$ cat src/rtl/cpu_mem_pkg.sv
// ----------------------------------------------------------------------------
// cpu_mem_pkg : shared widths, state encoding and grant indices for the arbiter
// Rev 1.0
// ----------------------------------------------------------------------------
`default_nettype none

package cpu_mem_pkg;

  localparam int ADDR_W = 32;
  localparam int DATA_W = 32;
  localparam int STRB_W = 4;

  localparam logic [4:0] S_IDLE_OH  = 5'b00001;
  localparam logic [4:0] S_IREQ_OH  = 5'b00010;
  localparam logic [4:0] S_IRESP_OH = 5'b00100;
  localparam logic [4:0] S_DREQ_OH  = 5'b01000;
  localparam logic [4:0] S_DRESP_OH = 5'b10000;

  typedef enum logic [4:0] {
    ST_IDLE  = S_IDLE_OH,
    ST_IREQ  = S_IREQ_OH,
    ST_IRESP = S_IRESP_OH,
    ST_DREQ  = S_DREQ_OH,
    ST_DRESP = S_DRESP_OH
  } state_t;

  // Bit positions inside the two-bit request/grant vectors.
  localparam int GNT_I = 0;
  localparam int GNT_D = 1;

endpackage

`default_nettype wire

$ cat src/rtl/rr_arbiter2.sv
// ----------------------------------------------------------------------------
// rr_arbiter2 : two-way round-robin arbiter, remembers the last granted client
// Rev 1.0
// ----------------------------------------------------------------------------
`default_nettype none

module rr_arbiter2
  import cpu_mem_pkg::*;
(
  input  logic       clk,
  input  logic       rst,
  input  logic [1:0] req,
  input  logic       upd,
  output logic [1:0] gnt
);

  logic last_d_q;
  logic last_d_d;

  // On a tie, hand the port to whichever client did not have it last.
  always_comb begin
    gnt = 2'b00;
    if (req[GNT_I] && req[GNT_D]) begin
      if (last_d_q) gnt[GNT_I] = 1'b1;
      else          gnt[GNT_D] = 1'b1;
    end else if (req[GNT_I]) begin
      gnt[GNT_I] = 1'b1;
    end else if (req[GNT_D]) begin
      gnt[GNT_D] = 1'b1;
    end
  end

  always_comb begin
    last_d_d = last_d_q;
    if (upd && (gnt != 2'b00)) last_d_d = gnt[GNT_D];
  end

  always_ff @(posedge clk) begin
    if (rst) last_d_q <= 1'b1;
    else     last_d_q <= last_d_d;
  end

endmodule

`default_nettype wire

$ cat src/rtl/cpu_mem_arbiter.sv
// ----------------------------------------------------------------------------
// cpu_mem_arbiter : merges CPU fetch and load/store channels onto one memory port
// Rev 1.0
// ----------------------------------------------------------------------------
`default_nettype none

module cpu_mem_arbiter
  import cpu_mem_pkg::*;
(
  input  logic              clk,
  input  logic              rst,
  input  logic [ADDR_W-1:0] PC,
  input  logic              Inst_Req_Valid,
  output logic              Inst_Req_Ready,
  output logic [DATA_W-1:0] Instruction,
  output logic              Inst_Valid,
  input  logic              Inst_Ready,
  input  logic [ADDR_W-1:0] Address,
  input  logic              MemWrite,
  input  logic [DATA_W-1:0] Write_data,
  input  logic [STRB_W-1:0] Write_strb,
  input  logic              MemRead,
  output logic              Mem_Req_Ready,
  output logic [DATA_W-1:0] Read_data,
  output logic              Read_data_Valid,
  input  logic              Read_data_Ready,
  output logic              m_req_valid,
  input  logic              m_req_ready,
  output logic [ADDR_W-1:0] m_addr,
  output logic              m_wen,
  output logic [DATA_W-1:0] m_wdata,
  output logic [STRB_W-1:0] m_wstrb,
  input  logic              m_resp_valid,
  output logic              m_resp_ready,
  input  logic [DATA_W-1:0] m_rdata,
  output logic [31:0]       arb_wait_cnt
);

  state_t      state_q, state_d;
  logic [31:0] wait_cnt_q, wait_cnt_d;
  logic        w_inst_pend;
  logic        w_data_pend;
  logic [1:0]  w_req;
  logic [1:0]  w_gnt;
  logic        w_upd;

  assign w_inst_pend = Inst_Req_Valid;
  assign w_data_pend = MemRead | MemWrite;

  always_comb begin
    w_req        = 2'b00;
    w_req[GNT_I] = w_inst_pend;
    w_req[GNT_D] = w_data_pend;
  end

  rr_arbiter2 u_rr (
    .clk (clk),
    .rst (rst),
    .req (w_req),
    .upd (w_upd),
    .gnt (w_gnt)
  );

  always_comb begin
    state_d = state_q;
    w_upd   = 1'b0;
    case (state_q)
      ST_IDLE: begin
        if (w_req != 2'b00) begin
          w_upd   = 1'b1;
          state_d = w_gnt[GNT_I] ? ST_IREQ : ST_DREQ;
        end
      end
      ST_IREQ:  if (m_req_ready) state_d = ST_IRESP;
      // Writes carry no response, so the port frees right after the handshake.
      ST_DREQ:  if (m_req_ready) state_d = MemWrite ? ST_IDLE : ST_DRESP;
      ST_IRESP: if (m_resp_valid && Inst_Ready) state_d = ST_IDLE;
      ST_DRESP: if (m_resp_valid && Read_data_Ready) state_d = ST_IDLE;
      default:  state_d = ST_IDLE;
    endcase
  end

  always_comb begin
    wait_cnt_d = wait_cnt_q;
    if ((w_inst_pend && (state_q != ST_IREQ)) || (w_data_pend && (state_q != ST_DREQ)))
      wait_cnt_d = wait_cnt_q + 32'd1;
  end

  always_ff @(posedge clk) begin
    if (rst) begin
      state_q    <= ST_IDLE;
      wait_cnt_q <= 32'd0;
    end else begin
      state_q    <= state_d;
      wait_cnt_q <= wait_cnt_d;
    end
  end

  always_comb begin
    m_req_valid     = 1'b0;
    m_addr          = '0;
    m_wen           = 1'b0;
    m_wdata         = '0;
    m_wstrb         = '0;
    m_resp_ready    = 1'b0;
    Inst_Req_Ready  = 1'b0;
    Mem_Req_Ready   = 1'b0;
    Inst_Valid      = 1'b0;
    Read_data_Valid = 1'b0;
    case (state_q)
      ST_IREQ: begin
        m_req_valid    = 1'b1;
        m_addr         = PC;
        Inst_Req_Ready = m_req_ready;
      end
      ST_DREQ: begin
        m_req_valid   = 1'b1;
        m_addr        = Address;
        m_wen         = MemWrite;
        m_wdata       = Write_data;
        m_wstrb       = MemWrite ? Write_strb : '0;
        Mem_Req_Ready = m_req_ready;
      end
      ST_IRESP: begin
        Inst_Valid   = m_resp_valid;
        m_resp_ready = Inst_Ready;
      end
      ST_DRESP: begin
        Read_data_Valid = m_resp_valid;
        m_resp_ready    = Read_data_Ready;
      end
      default: ;
    endcase
  end

  assign Instruction  = m_rdata;
  assign Read_data    = m_rdata;
  assign arb_wait_cnt = wait_cnt_q;

endmodule

`default_nettype wire
$ cat config.mk
export PLATFORM = ihp-sg13g2
export DESIGN_NAME = cpu_mem_arbiter
export DESIGN_NICKNAME = d
export VERILOG_FILES = /design/src/rtl/cpu_mem_pkg.sv /design/src/rtl/rr_arbiter2.sv /design/src/rtl/cpu_mem_arbiter.sv
export SDC_FILE = /design/constraint.sdc
export NUM_CORES = 1
export LEC_CHECK = 0
export CAP_MARGIN = 20
export CORE_ASPECT_RATIO = 0.8
export CORE_MARGIN = 24
export CORE_UTILIZATION = 25
export DETAILED_ROUTE_END_ITERATION = 10
export DONT_BUFFER_PORTS = 1
export GPL_TIMING_DRIVEN = 0
export PLACE_DENSITY = 0.37
export SLEW_MARGIN = 20
export SYNTH_ARGS = -nofsm -noshare
export SYNTH_HDL_FRONTEND = slang
export SYNTH_SLANG_ARGS = --single-unit
$ cat constraint.sdc
create_clock -name clk -period 1.3 [get_ports clk]
set_input_delay 0.065 -clock clk [delete_from_list [all_inputs] [get_ports clk]]
set_output_delay 0.065 -clock clk [all_outputs]
set_load 0.05 [all_outputs]
Word level (Yosys, flattened, before mapping)
Cells that the tools add are included.
{"block": "op_classes", "add_sub_neg": 1, "reduce_logical": 11, "bitwise": 1, "muxes": 27, "n_eq_ne": 12}
{"operator": "case mux 32 bit (2 select lines)", "count": 1}
{"operator": "adder 32 x 1 -> 32 bit, second input constant", "count": 1}
{"operator": "two-way mux 32 bit", "count": 1}
{"operator": "two-way mux 5 bit", "count": 6}
{"operator": "case mux 5 bit (5 select lines)", "count": 1}
{"operator": "two-way mux 1 bit", "count": 13}
{"operator": "two-way mux 4 bit", "count": 3}
{"operator": "!= test 2 bit, second input constant", "count": 5}
{"operator": "logical AND 1 bit", "count": 6}
{"operator": "== test 5 x 1 -> 1 bit, second input constant", "count": 1}
{"operator": "== test 5 x 2 -> 1 bit, second input constant", "count": 1}
{"operator": "== test 5 x 3 -> 1 bit, second input constant", "count": 1}
{"operator": "== test 5 x 4 -> 1 bit, second input constant", "count": 1}
{"operator": "== test 5 bit, second input constant", "count": 1}
{"operator": "!= test 5 x 2 -> 1 bit, second input constant", "count": 1}
{"operator": "!= test 5 x 4 -> 1 bit, second input constant", "count": 1}
{"operator": "AND reduction 5 bit", "count": 1}
{"operator": "nonzero test 2 bit", "count": 2}
{"operator": "two-way mux 2 bit", "count": 1}
{"operator": "case mux 1 bit (2 select lines)", "count": 1}
{"operator": "OR reduction 2 bit", "count": 1}
{"operator": "logical OR 1 bit", "count": 1}
{"operator": "bitwise OR 1 bit", "count": 1}
{"block": "word_totals", "elab_cells": 55, "register_bits": 38, "inputBits": 141}

Longest topological paths before layout
Gate-level depths: netlist of run 1.
{"block": "depth", "ltp_word": 7, "mapped_depth": 8, "depth_no_buf": 5}

Cells and area by module
Synthesis of run 1 repeated with hierarchy kept, for this count alone.
{"block": "hier_totals", "hier_cells": 439, "area_unflattened_um2": 5512.7}
{"mod": "cpu_mem_arbiter", "seq_area_each_um2": 1812.6, "area_per_inst_um2": 5389.3, "cells_each": 430, "n_inst": 1}
{"mod": "rr_arbiter2", "seq_area_each_um2": 49.0, "area_per_inst_um2": 123.4, "cells_each": 9, "n_inst": 1}

Worst setup path before layout of run 1
OpenSTA, ideal clock, no wires.
{"block": "synth_timing", "path_type": "register to register", "startpoint": "register wait_cnt_q[4] (netlist: arb_wait_cnt[4])", "endpoint": "register wait_cnt_q[24] (netlist: arb_wait_cnt[24])", "period_less_slack_ps": 1511, "stages_incl_launch_ff": 7, "arrival_time_ps": 1389, "path_slack_ps": -211, "t_required_ps": 1178, "n_path_buf": 1, "cell_sequence": "dfrbpq_1 and4_2 nand4_1 or2_1 buf_4 nor4_2 mux2_1"}
{"block": "synth_between", "elab_chain_len": 1}
{"item": "from (decl)", "line_no": "cpu_mem_arbiter.sv:40", "source": "logic [31:0] wait_cnt_q, wait_cnt_d;"}
{"item": "from (signal assigned)", "line_no": "cpu_mem_arbiter.sv:95", "source": "wait_cnt_q <= wait_cnt_d;"}
{"item": "adder 32 x 1 -> 32 bit", "line_no": "cpu_mem_arbiter.sv:86", "source": "wait_cnt_d = wait_cnt_q + 32'd1;"}
No other way between the ends.
A chain may end at the register's enable or synchronous reset.

Final worst setup path of run 1
{"block": "layout_timing", "startpoint": "register wait_cnt_q[5] (netlist: arb_wait_cnt[5])", "endpoint": "register wait_cnt_q[29] (netlist: arb_wait_cnt[29])"}
The elaborated chain is that of the path after synthesis.

==> impl_results.md, run 1 <==
* Status: finished, violations left
* Failing checks: setup timing
* Vias per inst at roughly 5.8
* Cells after DPL at slightly above 500
* Ant diodes at 0
* Pwr Density at 554 nW/um^2
* Post-synthesis instance area at approximately 5700 um^2
* Sequential share of power at a little under two fifths
* CTS Buf Count at 9
* Final #Nets at roughly 710
* Detailed Place HPWL at just under 20 mm
* WL Metal2 at 11.9 mm
* Core Box Area at 22400 um^2
* Post-synthesis compound-gate area fraction at about an eighth
* Max Fclk at around 710 MHz
* Final hold violation count at 0
* Largest family of logic cells by synthesized area: simple AND/OR/NAND/NOR gates
* Pin count of the biggest net entering global routing at 11
* Starting Density at between 20% and 30%
* Switching Fraction at between 30% and 40%
* TritonCTS clock tree: built
* Metal4 wire len at ~520 um
* Ys Warns at 1
* Multiplexer share of the synthesized area at about 6.7%
* IO Port Bufs at 0
* Slew @ Worst Pin at between 0.5 and 0.6 ns
* Routed len/inst at approximately 40 um
* Top-area cell type share of the netlist area at roughly 33%
* Relative slew slack at just under 80%
* Die X at between 200 and 250 um
* Initial DRC count at between 150 and 200
* Final Cell Area at about 8000 um^2
* CP Launch Type: register
* Count of final setup violators at 39
* Row count at 35
* Setup ws final at -0.113 ns
* CTS Buffer Depth at 2
* Switching pwr at between 1500 and 2000 uW
* Filler cell count at 1465
* Placed Area at 6160 um^2
* Non-filler cells, final at roughly 570
* First-pass GRT wire length at approximately 31 mm
* Final TNS setup at -1.66 ns
* Sequential area share after synthesis at around a third
* Critical-path maximum fanout at 6
* Mean Syn Cell Area at about 13 um^2
* Synth cell types at 30
* WL final at about 23 mm
* Htree depth at 3
* Fin crit period at 1.41 ns
* Initial antenna violation count at 0
* Synth cell count leaders: buf_1 (85), inv_1 (48), and2_1 (44)
* Die Y at 183 um
* Final Skew at between 0.004 and 0.005 ns
* Min Hold Slack at between 0.05 and 0.06 ns
* Setup crit end kind: register
* Final max-slew violation count at 0
* Comb power frac at 41.4%
* Tcrit/Tclk final at 109%
* Int Power at between 2000 and 3000 uW
* Vias in the first global route at ~3.3k
* Clk slew on worst S/H paths at 0.03 ns
* Critical Path RT at 1.36 ns
* Ports at about 310
* Unrepaired setup endpoints after global routing: true
* Die area at 39700 um^2
* Top FF cell, synth: dfrbpq_1
* # hold bufs at CTS at 0
* Max Cap Viol at 0
* Synth area leaders: dfrbpq_1 (33%), buf_1 (11%), and2_1 (7.0%)
* WP data arrival at 1.47 ns
* CTS sink cnt at 38
* Register bit total from synthesis at 38
* Layout cell share with drive strength beyond 1 at approximately a third
* Total congestion overflow at 0
* Critical path class: reg2reg
* Worst vdd ir at about 4.5 mV
* Pre-antenna DRT Iters at 4
* Max Used Layer: Metal4
* Gr usage total at roughly 7.3%
* Post-synthesis cell count at about 460
* Simple-gate share of the synthesized area at 30.9%
* Most frequent cell after synthesis: buf_1
* Clock Latency Late Sink at about 0.18 ns
* CTS Root Cell: buf_8
* GP Congestion at a little over 0.8
* HP Class: in2reg
* Syn-to-layout area delta at 43.1%
* Xor/xnor share of the synthesized area at under 10%
* Max-fanout violation count at 0
* Metal3 WL at approximately 11 mm
* Post-DRT Antenna Nets at 0
* Well Taps at 0
* Place WS at -0.486 ns
* Yosys top cell by area: dfrbpq_1
* DRC violations left at 0
* Leak at 0.948 uW
* Clk pwr share at 20.2%
* Vias at about 3.3k
==> path summary, 6_finish.rpt <==
kind	startpoint	endpoint	slack (ns)	depth (start not counted)
max reg2reg	arb_wait_cnt[5]	arb_wait_cnt[29]	-0.11	6
min	MemWrite	state_q[4]	0.05	2
max	arb_wait_cnt[5]	arb_wait_cnt[29]	-0.11	6
min reg2reg	u_rr.last_d_q	u_rr.last_d_q	0.34	2
==> per-layer routing <==
layer / vias to the layer above / track usage, %
Metal1: 1676 / -
Metal2: 1567 / 17.5
Metal3: 78 / 12.3
Metal4: 0 / 0.167
Metal5: - / 0
==> logic make-up after synthesis <==
family,after synthesis
AND/OR/NAND/NOR,185
buffers and inverters,141
AO/OA/AOI/OAI,66
flip-flops,38
multiplexers,21
XOR/XNOR,4
other,1
==> layout by cell type (no fill, tap or decap), types with 19 or more instances in the layout <==
| cell type | synthesis | final |
|---|---|---|
| and2_2 | 0 | 38 |
| inv_1 | 48 | 19 |
| inv_2 | 0 | 23 |
| buf_8 | 0 | 32 |
| dfrbpq_2 | 0 | 27 |
| a22oi_1 | 35 | 35 |
| buf_1 | 85 | 110 |
| nor2b_1 | 19 | 19 |
| tiehi | 1 | 38 |
| nor2_1 | 36 | 32 |
| buf_16 | 0 | 19 |
| mux2_1 | 21 | 21 |
==> power groups by stage <==
stage	registers [uW]	clock network [uW]	logic, uW
finish	1740	915	1870
global route	1750	1000	1970
CTS	1730	947	1590
detailed placement	1730	0	1310
global placement	1730	0	1290
floorplan	1720	0	1100
==> state kept, by name, summed over array words and instances (netlist names) <==
signal / count
arb_wait_cnt: 32
u_rr.last_d_q: 1
state_q: 5
==> layout make-up <==
cell class | instances | area, um^2 | area share [%]
Multi-Input combinational cell | 276 | 3120 | 38.2
Buffer | 87 | 900 | 11.0
Sequential cell | 38 | 1910 | 23.4
Tie cell | 38 | 276 | 3.38
Clock inverter | 2 | 10.9 | 0.133
Inverter | 48 | 347 | 4.24
Timing Repair Buffer | 69 | 1360 | 16.6
Clock buffer | 14 | 249 | 3.04
==> through the flow <==
step / total power [uW] / utilization (%)
global route: 4720 / 36.6
detailed placement: 3040 / 27.5
CTS: 4260 / 33.4
global placement: 3020 / 26.9
finish: 4520 / 36.6
floorplan: 2820 / -
==> worst max-delay path: stages (launching register included) <==
cell      delay [ns]
dfrbpq_2        0.28
and4_2          0.23
buf_2           0.10
nand3_1         0.07
or4_1           0.27
nor4_2          0.17
mux2_1          0.18
==> repair_timing <==
action	CTS	global route
setup buffers	32	18
gates resized for setup	172	69
pin swaps	37	65
setup endpoints to repair	109	101
Power figures use the tool's default switching activity.
==> run 2, diff against run 1 <==
--- a/config.mk
+++ b/config.mk
@@ -8,5 +8,5 @@
 export CAP_MARGIN = 20
 export CORE_ASPECT_RATIO = 0.8
-export CORE_MARGIN = 24
+export CORE_MARGIN = 22
 export CORE_UTILIZATION = 25
 export DETAILED_ROUTE_END_ITERATION = 10
@@ -14,4 +14,5 @@
 export GPL_TIMING_DRIVEN = 0
 export PLACE_DENSITY = 0.37
+export SKIP_LAST_GASP = 1
 export SLEW_MARGIN = 20
 export SYNTH_ARGS = -nofsm -noshare
==> constraint.sdc (replaced) <==
create_clock -name clk -period 1.3 [get_ports clk]
set_input_delay 0.13 -clock clk [delete_from_list [all_inputs] [get_ports clk]]
set_output_delay 0.13 -clock clk [all_outputs]
set_load 0.05 [all_outputs]
==> run 2 against run 1 <==
  * The run still ends with setup timing unresolved
  * Largest cell class unchanged
  * Clock skew is essentially flat
  * Critical path depth grew 1
  * Clock power shrank 0.8%
  * Design area shrank 1.4%
  * Highest routed layer is now Metal5
  * Critical path type unchanged
  * Die area shrank 4.0%
  * Flip-flop and latch count is the same
==> impl_results.md, run 2 (synthesized netlist as in run 1, its figures left out) <==
* WL Metal2 at 10.9 mm (-8.4%)
* Largest register FFs at 32 (unchanged)
* HP Class: in2reg
* Clock Latency Late Sink at 0.17 ns (about the same)
* Critical Path RT at 1.36 ns (about the same)
* Non-filler cells, final at 585 (+2.3%)
* Htree depth at 3 (unchanged)
* Final hold violation count at 0 (unchanged)
* Ports at 312 (unchanged)
* Die Y at 179 um (-2.2%)
* Cells after DPL at 513 (unchanged)
* Vias per inst at 5.85 (+0.78%)
* Leading cell type in the layout, fill and taps excluded: buf_1
* IO Port Bufs at 0 (unchanged)
* Max-fanout violation count at 0 (unchanged)
* Worst setup path startpoint: arb_wait_cnt[4]
* Int Power at 2910 uW (-1.5%)
* Pin count of the biggest net entering global routing at 11 (unchanged)
* Row count at 35 (unchanged)
* First-pass GRT wire length at 29.8 mm (-4.3%)
* CTS sink cnt at 38 (unchanged)
* Place WS at -0.507 ns (-0.0203 ns)
* Switching Fraction at 35.0% (+0.44 points)
* Slew @ Worst Pin at 0.513 ns (-0.0170 ns)
* Setup crit end kind: register
* Leak at 0.944 uW (-0.36%)
* Layout cell share with drive strength beyond 1 at 32.8% (-0.92 points)
* Failing checks: setup timing
* Well Taps at 0 (unchanged)
* Detailed Place HPWL at 18.6 mm (-4.0%)
* Most frequent cells in the layout: buf_1 (129), and2_2 (39), tiehi (38), a22oi_1 (35), nor2_1 (32)
* Unrepaired setup endpoints after global routing: true
* Placed Area at 6160 um^2 (about the same)
* Setup ws final at -0.149 ns (-0.0363 ns)
* Post-DRT Antenna Nets at 0 (unchanged)
* WP data arrival at 1.51 ns (+0.04 ns)
* Final #Nets at 721 (+1.8%)
* Gr usage total at 7.28% (-0.068 points)
* Switching pwr at 1570 uW (+0.44%)
* DRC violations left at 0 (unchanged)
* Initial DRC count at 200 (+1.5%)
* Clk slew on worst S/H paths at 0.03 ns (about the same)
* Critical path class: reg2reg
* Initial antenna violation count at 0 (unchanged)
* GP Congestion at 0.764 (-7.5%)
* Final Cell Area at 8060 um^2 (-1.4%)
* TritonCTS clock tree: built
* Starting Density at 25.6% (+0.073 points)
* Metal4 wire len at 1.12 mm (+120%)
* Syn-to-layout area delta at 41.1%
* Core Box Area at 22300 um^2 (-0.28%)
* Count of final setup violators at 49 (+26%)
* Sequential share of power at 38.7% (+0.3 points)
* Comb power frac at 41.1% (-0.3 points)
* Total congestion overflow at 0 (unchanged)
* CTS Buffer Depth at 2 (unchanged)
* Vias at 3423 (+3.1%)
* Routed len/inst at 39.1 um (-3.3%)
* Die area at 38200 um^2 (-4.0%)
* Pre-antenna DRT Iters at 4 (unchanged)
* Metal3 WL at 10.7 mm (-0.44%)
* Final max-slew violation count at 0 (unchanged)
* Relative slew slack at 79.6% (+0.68 points)
* Worst vdd ir at 7.42 mV (+64%)
* CTS Root Cell: buf_8
* CP Launch Type: register
* Tcrit/Tclk final at 111% (+2.8 points)
* Hold Path Origin: MemWrite
* # hold bufs at CTS at 0 (unchanged)
* Reg2Reg Launch Point: arb_wait_cnt[4]
* Ant diodes at 0 (unchanged)
* CTS Buf Count at 9 (unchanged)
* Final Skew at 0.00449 ns (+0.000388 ns)
* Status: finished, violations left
* Vias in the first global route at 3272 (-0.21%)
* Die X at 213 um (-1.8%)
* Fin crit period at 1.45 ns (+0.0363 ns)
* Critical-path maximum fanout at 7 (+1)
* WL final at 22.9 mm (-1.1%)
* Max Fclk at 690 MHz (-2.5%)
* Total Power at 4490 uW (-0.84%)
* Min Hold Slack at 0.123 ns (+0.0680 ns)
* Clk pwr share at 20.2% (about the same)
* Pwr Density at 557 nW/um^2 (+0.55%)
* Max Cap Viol at 0 (unchanged)
run 2: cell types whose count changed in the layout (fill, tap and decap cells not counted), moves of 2 or more:
| cell | before | now |
|---|---|---|
| dfrbpq_2 | 27 | 29 |
| inv_4 | 8 | 12 |
| nor2b_2 | 0 | 2 |
| dfrbpq_1 | 11 | 9 |
| inv_2 | 23 | 20 |
| buf_8 | 32 | 29 |
| buf_1 | 110 | 129 |
| nor2b_1 | 19 | 17 |
| buf_16 | 19 | 14 |
run 2: worst paths after layout:
path,end,cells after the start,slack [ns]
hold / removal,state_q[4],2,0.12
setup / recovery,arb_wait_cnt[29],7,-0.15
hold reg to reg,u_rr.last_d_q,2,0.34
setup reg to reg,arb_wait_cnt[29],7,-0.15
run 2: routing by layer:
metal   track usage [%]  part of all wire (%)  vias to the layer above
Metal1                -                     -                     1710
Metal2             17.1                    48                     1568
Metal3             12.0                    47                      135
Metal4            0.562                   4.9                       10
Metal5            0.155                  0.83                        -
run 2: through the flow:
stage	utilization (%)	setup TNS (ns)
floorplan	-	-0.621
global placement	27.0	-17.08
detailed placement	27.6	-32.57
CTS	32.8	-2.48
global route	36.1	-8.88
finish	36.1	-2.28
run 2: power by group through the flow:
stage | Clock [uW] | Sequential, uW | Combinational [uW]
final | 908 | 1740 | 1840
after global routing | 993 | 1750 | 1930
after CTS | 949 | 1730 | 1610
after detailed placement | 0 | 1730 | 1310
after global placement | 0 | 1730 | 1290
after floorplan | 0 | 1720 | 1100
run 2: final cells by class:
type	count	area, um^2
clock inverter	2	10.9
inverter	48	363
sequential	38	1910
clock buffer	14	249
tie	38	276
multi-input combinational	276	3120
buffer	87	867
fill	1466	14200
timing repair buffer	82	1260
run 2: worst max-delay path: stages, from the launching register on:
cell and delay [ns]:
dfrbpq_2 0.29, and4_2 0.22, buf_2 0.09, buf_8 0.07
nand3_1 0.07, or4_1 0.24, nor4_2 0.17, mux2_1 0.19
run 2: repair_timing:
action / CTS / global route
setup buffers: 32 / 31
pin swaps: 37 / 66
resized for setup: 157 / 81
setup endpoints to repair: 107 / 106
==> run 3, diff against run 2 <==
- ABC_AREA: unset -> 1
- PLACE_DENSITY: 0.37 -> 0.38
==> run 3 against run 2 <==
  * The run still ends with setup timing unresolved
  * Combinational power shrank 12%
  * Flip-flop and latch count did not move
  * Hold slack better by 0.018 ns
  * Largest cell class unchanged
  * Die area fell by 8.5%
  * Critical path depth is 1 higher
  * Routed wire length fell by 14%
  * Largest power group is now sequential cells
  * Synthesized area fell by 11%
  * Sequential power about the same
  * Clock-buffer cell count down 1
  * Via count fell by 11%
==> impl_results.md, run 3 <==
* Ys Warns at 1 (unchanged)
* Synth area leaders: dfrbpq_1 (37%), buf_1 (11%), nand2_1 (9.4%)
* DRC violations left at 0 (unchanged)
* Mean Syn Cell Area at 11.2 um^2 (-11%)
* Vias per inst at 5.14 (-12%)
* CTS Buffer Depth at 2 (unchanged)
* Largest register FFs at 32 (unchanged)
* Flop-to-flop setup slack at -0.23 ns (-0.08 ns)
* CTS sink cnt at 38 (unchanged)
* Ports at 312 (unchanged)
* Unrepaired setup endpoints after global routing: true
* Vias in the first global route at 3043 (-7.0%)
* Clk slew on worst S/H paths at 0.03 ns (about the same)
* Crit-path cells: nor3_2 > nand2_2 > buf_1 > buf_2 > buf_8 > buf_16 > buf_16 > o21ai_1
* Starting Density at 25.7% (+0.036 points)
* Final hold violation count at 0 (unchanged)
* TritonCTS clock tree: built
* CP endpoint: m_addr[14]
* Die X at 203 um (-4.5%)
* Count of final setup violators at 91 (+86%)
* Tcrit/Tclk final at 121% (+9.9 points)
* Slew @ Worst Pin at 0.626 ns (+0.113 ns)
* Total congestion overflow at 0 (unchanged)
* First-pass GRT wire length at 26.3 mm (-12%)
* Layout cell share with drive strength beyond 1 at 31.0% (-1.8 points)
* Top FF cell, synth: dfrbpq_1
* WL final at 19.6 mm (-14%)
* Synth cell types at 22 (-27%)
* Leading cell type in the layout, fill and taps excluded: buf_1
* Critical path class: reg2out
* Worst setup path startpoint: state_q[4]
* Reg2Reg Launch Point: arb_wait_cnt[7]
* Setup ws final at -0.277 ns (-0.128 ns)
* HP Class: in2reg
* Gr usage total at 7.09% (-0.19 points)
* Initial DRC count at 83 (-59%)
* Reg2reg path depth at 11 (+4)
* Status: finished, violations left
* Core Box Area at 19800 um^2 (-11%)
* Critical-path maximum fanout at 8 (+1)
* Syn-to-layout area delta at 48.2%
* IO Port Bufs at 0 (unchanged)
* CP Launch Type: register
* CTS Root Cell: buf_8
* Routed len/inst at 33.3 um (-15%)
* Placed Area at 5530 um^2 (-10%)
* Pin count of the biggest net entering global routing at 11 (unchanged)
* CP max stage cell: o21ai_1
* Max-fanout violation count at 0 (unchanged)
* Relative slew slack at 75.0% (-4.5 points)
* WP data arrival at 1.45 ns (-0.06 ns)
* GP Congestion at 0.648 (-15%)
* Post-DRT Antenna Nets at 0 (unchanged)
* Critical Path RT at 1.17 ns (-0.19 ns)
* CTS Buf Count at 9 (unchanged)
* Failing checks: setup timing
* Final #Nets at 727 (+0.83%)
* Row count at 33 (-5.7%)
* Final TNS setup at -15.96 ns (-13.67 ns)
* CP max stage delay at 0.46 ns (+0.17 ns)
* Ant diodes at 0 (unchanged)
* Register bit total from synthesis at 38 (unchanged)
* Filler cell count at 1327 (-9.5%)
* Die area at 34900 um^2 (-8.5%)
* R2r endpoint: arb_wait_cnt[20]
* Synth cell count leaders: buf_1 (78), inv_1 (72), nand2_1 (66)
* Fin crit period at 1.58 ns (+0.128 ns)
* Fin util at 38.0% (+1.9 points)
* Total Power at 4250 uW (-5.3%)
* Final Cell Area at 7530 um^2 (-6.5%)
* Most frequent cell after synthesis: buf_1
* Max Cap Viol at 0 (unchanged)
* Die Y at 172 um (-4.3%)
* Detailed Place HPWL at 16.7 mm (-11%)
* Yosys top cell by area: dfrbpq_1
* Setup crit end kind: primary output
* CP dominant cell by count: buf_16
* Max Fclk at 634 MHz (-8.1%)
* Leak at 0.808 uW (-14%)
* Well Taps at 0 (unchanged)
* Top-area cell type share of the netlist area at 36.6% (+4.0 points)
* Pwr Density at 564 nW/um^2 (+1.3%)
* Final max-slew violation count at 0 (unchanged)
* Initial antenna violation count at 0 (unchanged)
* Most frequent cells in the layout: buf_1 (123), inv_1 (66), nand2_1 (51), nor2b_2 (42), o21ai_1 (39)
* Sequential area share after synthesis at 36.6% (+4.0 points)
* Final Skew at 0.00326 ns (-0.00124 ns)
* Pre-antenna DRT Iters at 4 (unchanged)
* Post-synthesis cell count at 454 (-0.44%)
* Vias at 3032 (-11%)
* Post-synthesis instance area at 5080 um^2 (-11%)
* Clock Latency Late Sink at 0.17 ns (about the same)
* Worst vdd ir at 3.93 mV (-47%)
* Htree depth at 3 (unchanged)
run 3: changes by cell type after synthesis, sizes merged, moves of 10 or more:
cell,change
a22oi,-35
and2,-43
buf,-15
inv,+25
mux2,-21
nand2,+54
nor2,+12
nor2b,+25
nor4,-10
o21ai,+22
or3,-11
run 3: per-layer routing:
| layer | track usage (%) | wire length, um |
|---|---|---|
| Metal2 | 17.4 | 10600 |
| Metal3 | 11.7 | 8890 |
| Metal4 | 0 | 86 |
| Metal5 | 0 | 0 |
run 3: metrics by stage:
step	instances	hold WS, ns	setup WS, ns
after CTS	554	0.134	-0.264
after detailed placement	502	0.320	-0.430
after global placement	491	0.331	-0.422
after global routing	590	0.146	-0.363
after floorplan	491	0.296	-0.0885
final	590	0.141	-0.277
run 3: power breakdown:
group	internal, uW	switching, uW	total [uW]
combinational	613	1010	1620
clock	547	340	888
sequential	1680	56.8	1740
run 3: worst max-delay path: cells and delay by family, from the launching register on:
kind | cells | cell delay, ns
DFF | 1 | 0.20
and+or+nand+nor | 2 | 0.20
buffers and inverters | 5 | 0.41
AOI/OAI and AO/OA | 1 | 0.46
run 3: timing repair:
action	CTS	global route
hold buffers	0	0
endpoints found under the hold margin	0	0
pin swaps	30	39
endpoints found under the setup margin	98	107
setup buffers	41	44
gates resized for setup	104	86
run 3: logic make-up after synthesis:
kind of cell	count (synthesis)	synth area share, %
buf+inv	151	19.0
compound gates	55	9.81
flops	38	36.6
other cells	1	0.143
simple gates	209	34.4
run 3: worst min path at each step:
stage | cells past startpoint | slack [ns] | endpoint | from
2_1_floorplan | 3 | 0.30 | state_q[2] | Inst_Ready
3_3_place_gp | 3 | 0.33 | state_q[2] | Inst_Ready
3_5_place_dp | 3 | 0.32 | state_q[4] | MemWrite
4_1_cts | 3 | 0.13 | state_q[4] | MemWrite
5_1_grt | 3 | 0.15 | state_q[4] | MemWrite
6_report | 3 | 0.14 | state_q[4] | MemWrite
run 3: layout make-up:
| type | instances | area (um^2) | area share, % |
|---|---|---|---|
| flip-flops and latches | 38 | 1910 | 25.4 |
| plain buffers | 77 | 784 | 10.4 |
| tie cells | 38 | 276 | 3.66 |
| clock buffers | 13 | 241 | 3.20 |
| inverters | 73 | 432 | 5.73 |
| clock inverters | 2 | 10.9 | 0.145 |
| repair buffers | 85 | 1260 | 16.8 |
| multi-input cells | 264 | 2610 | 34.7 |
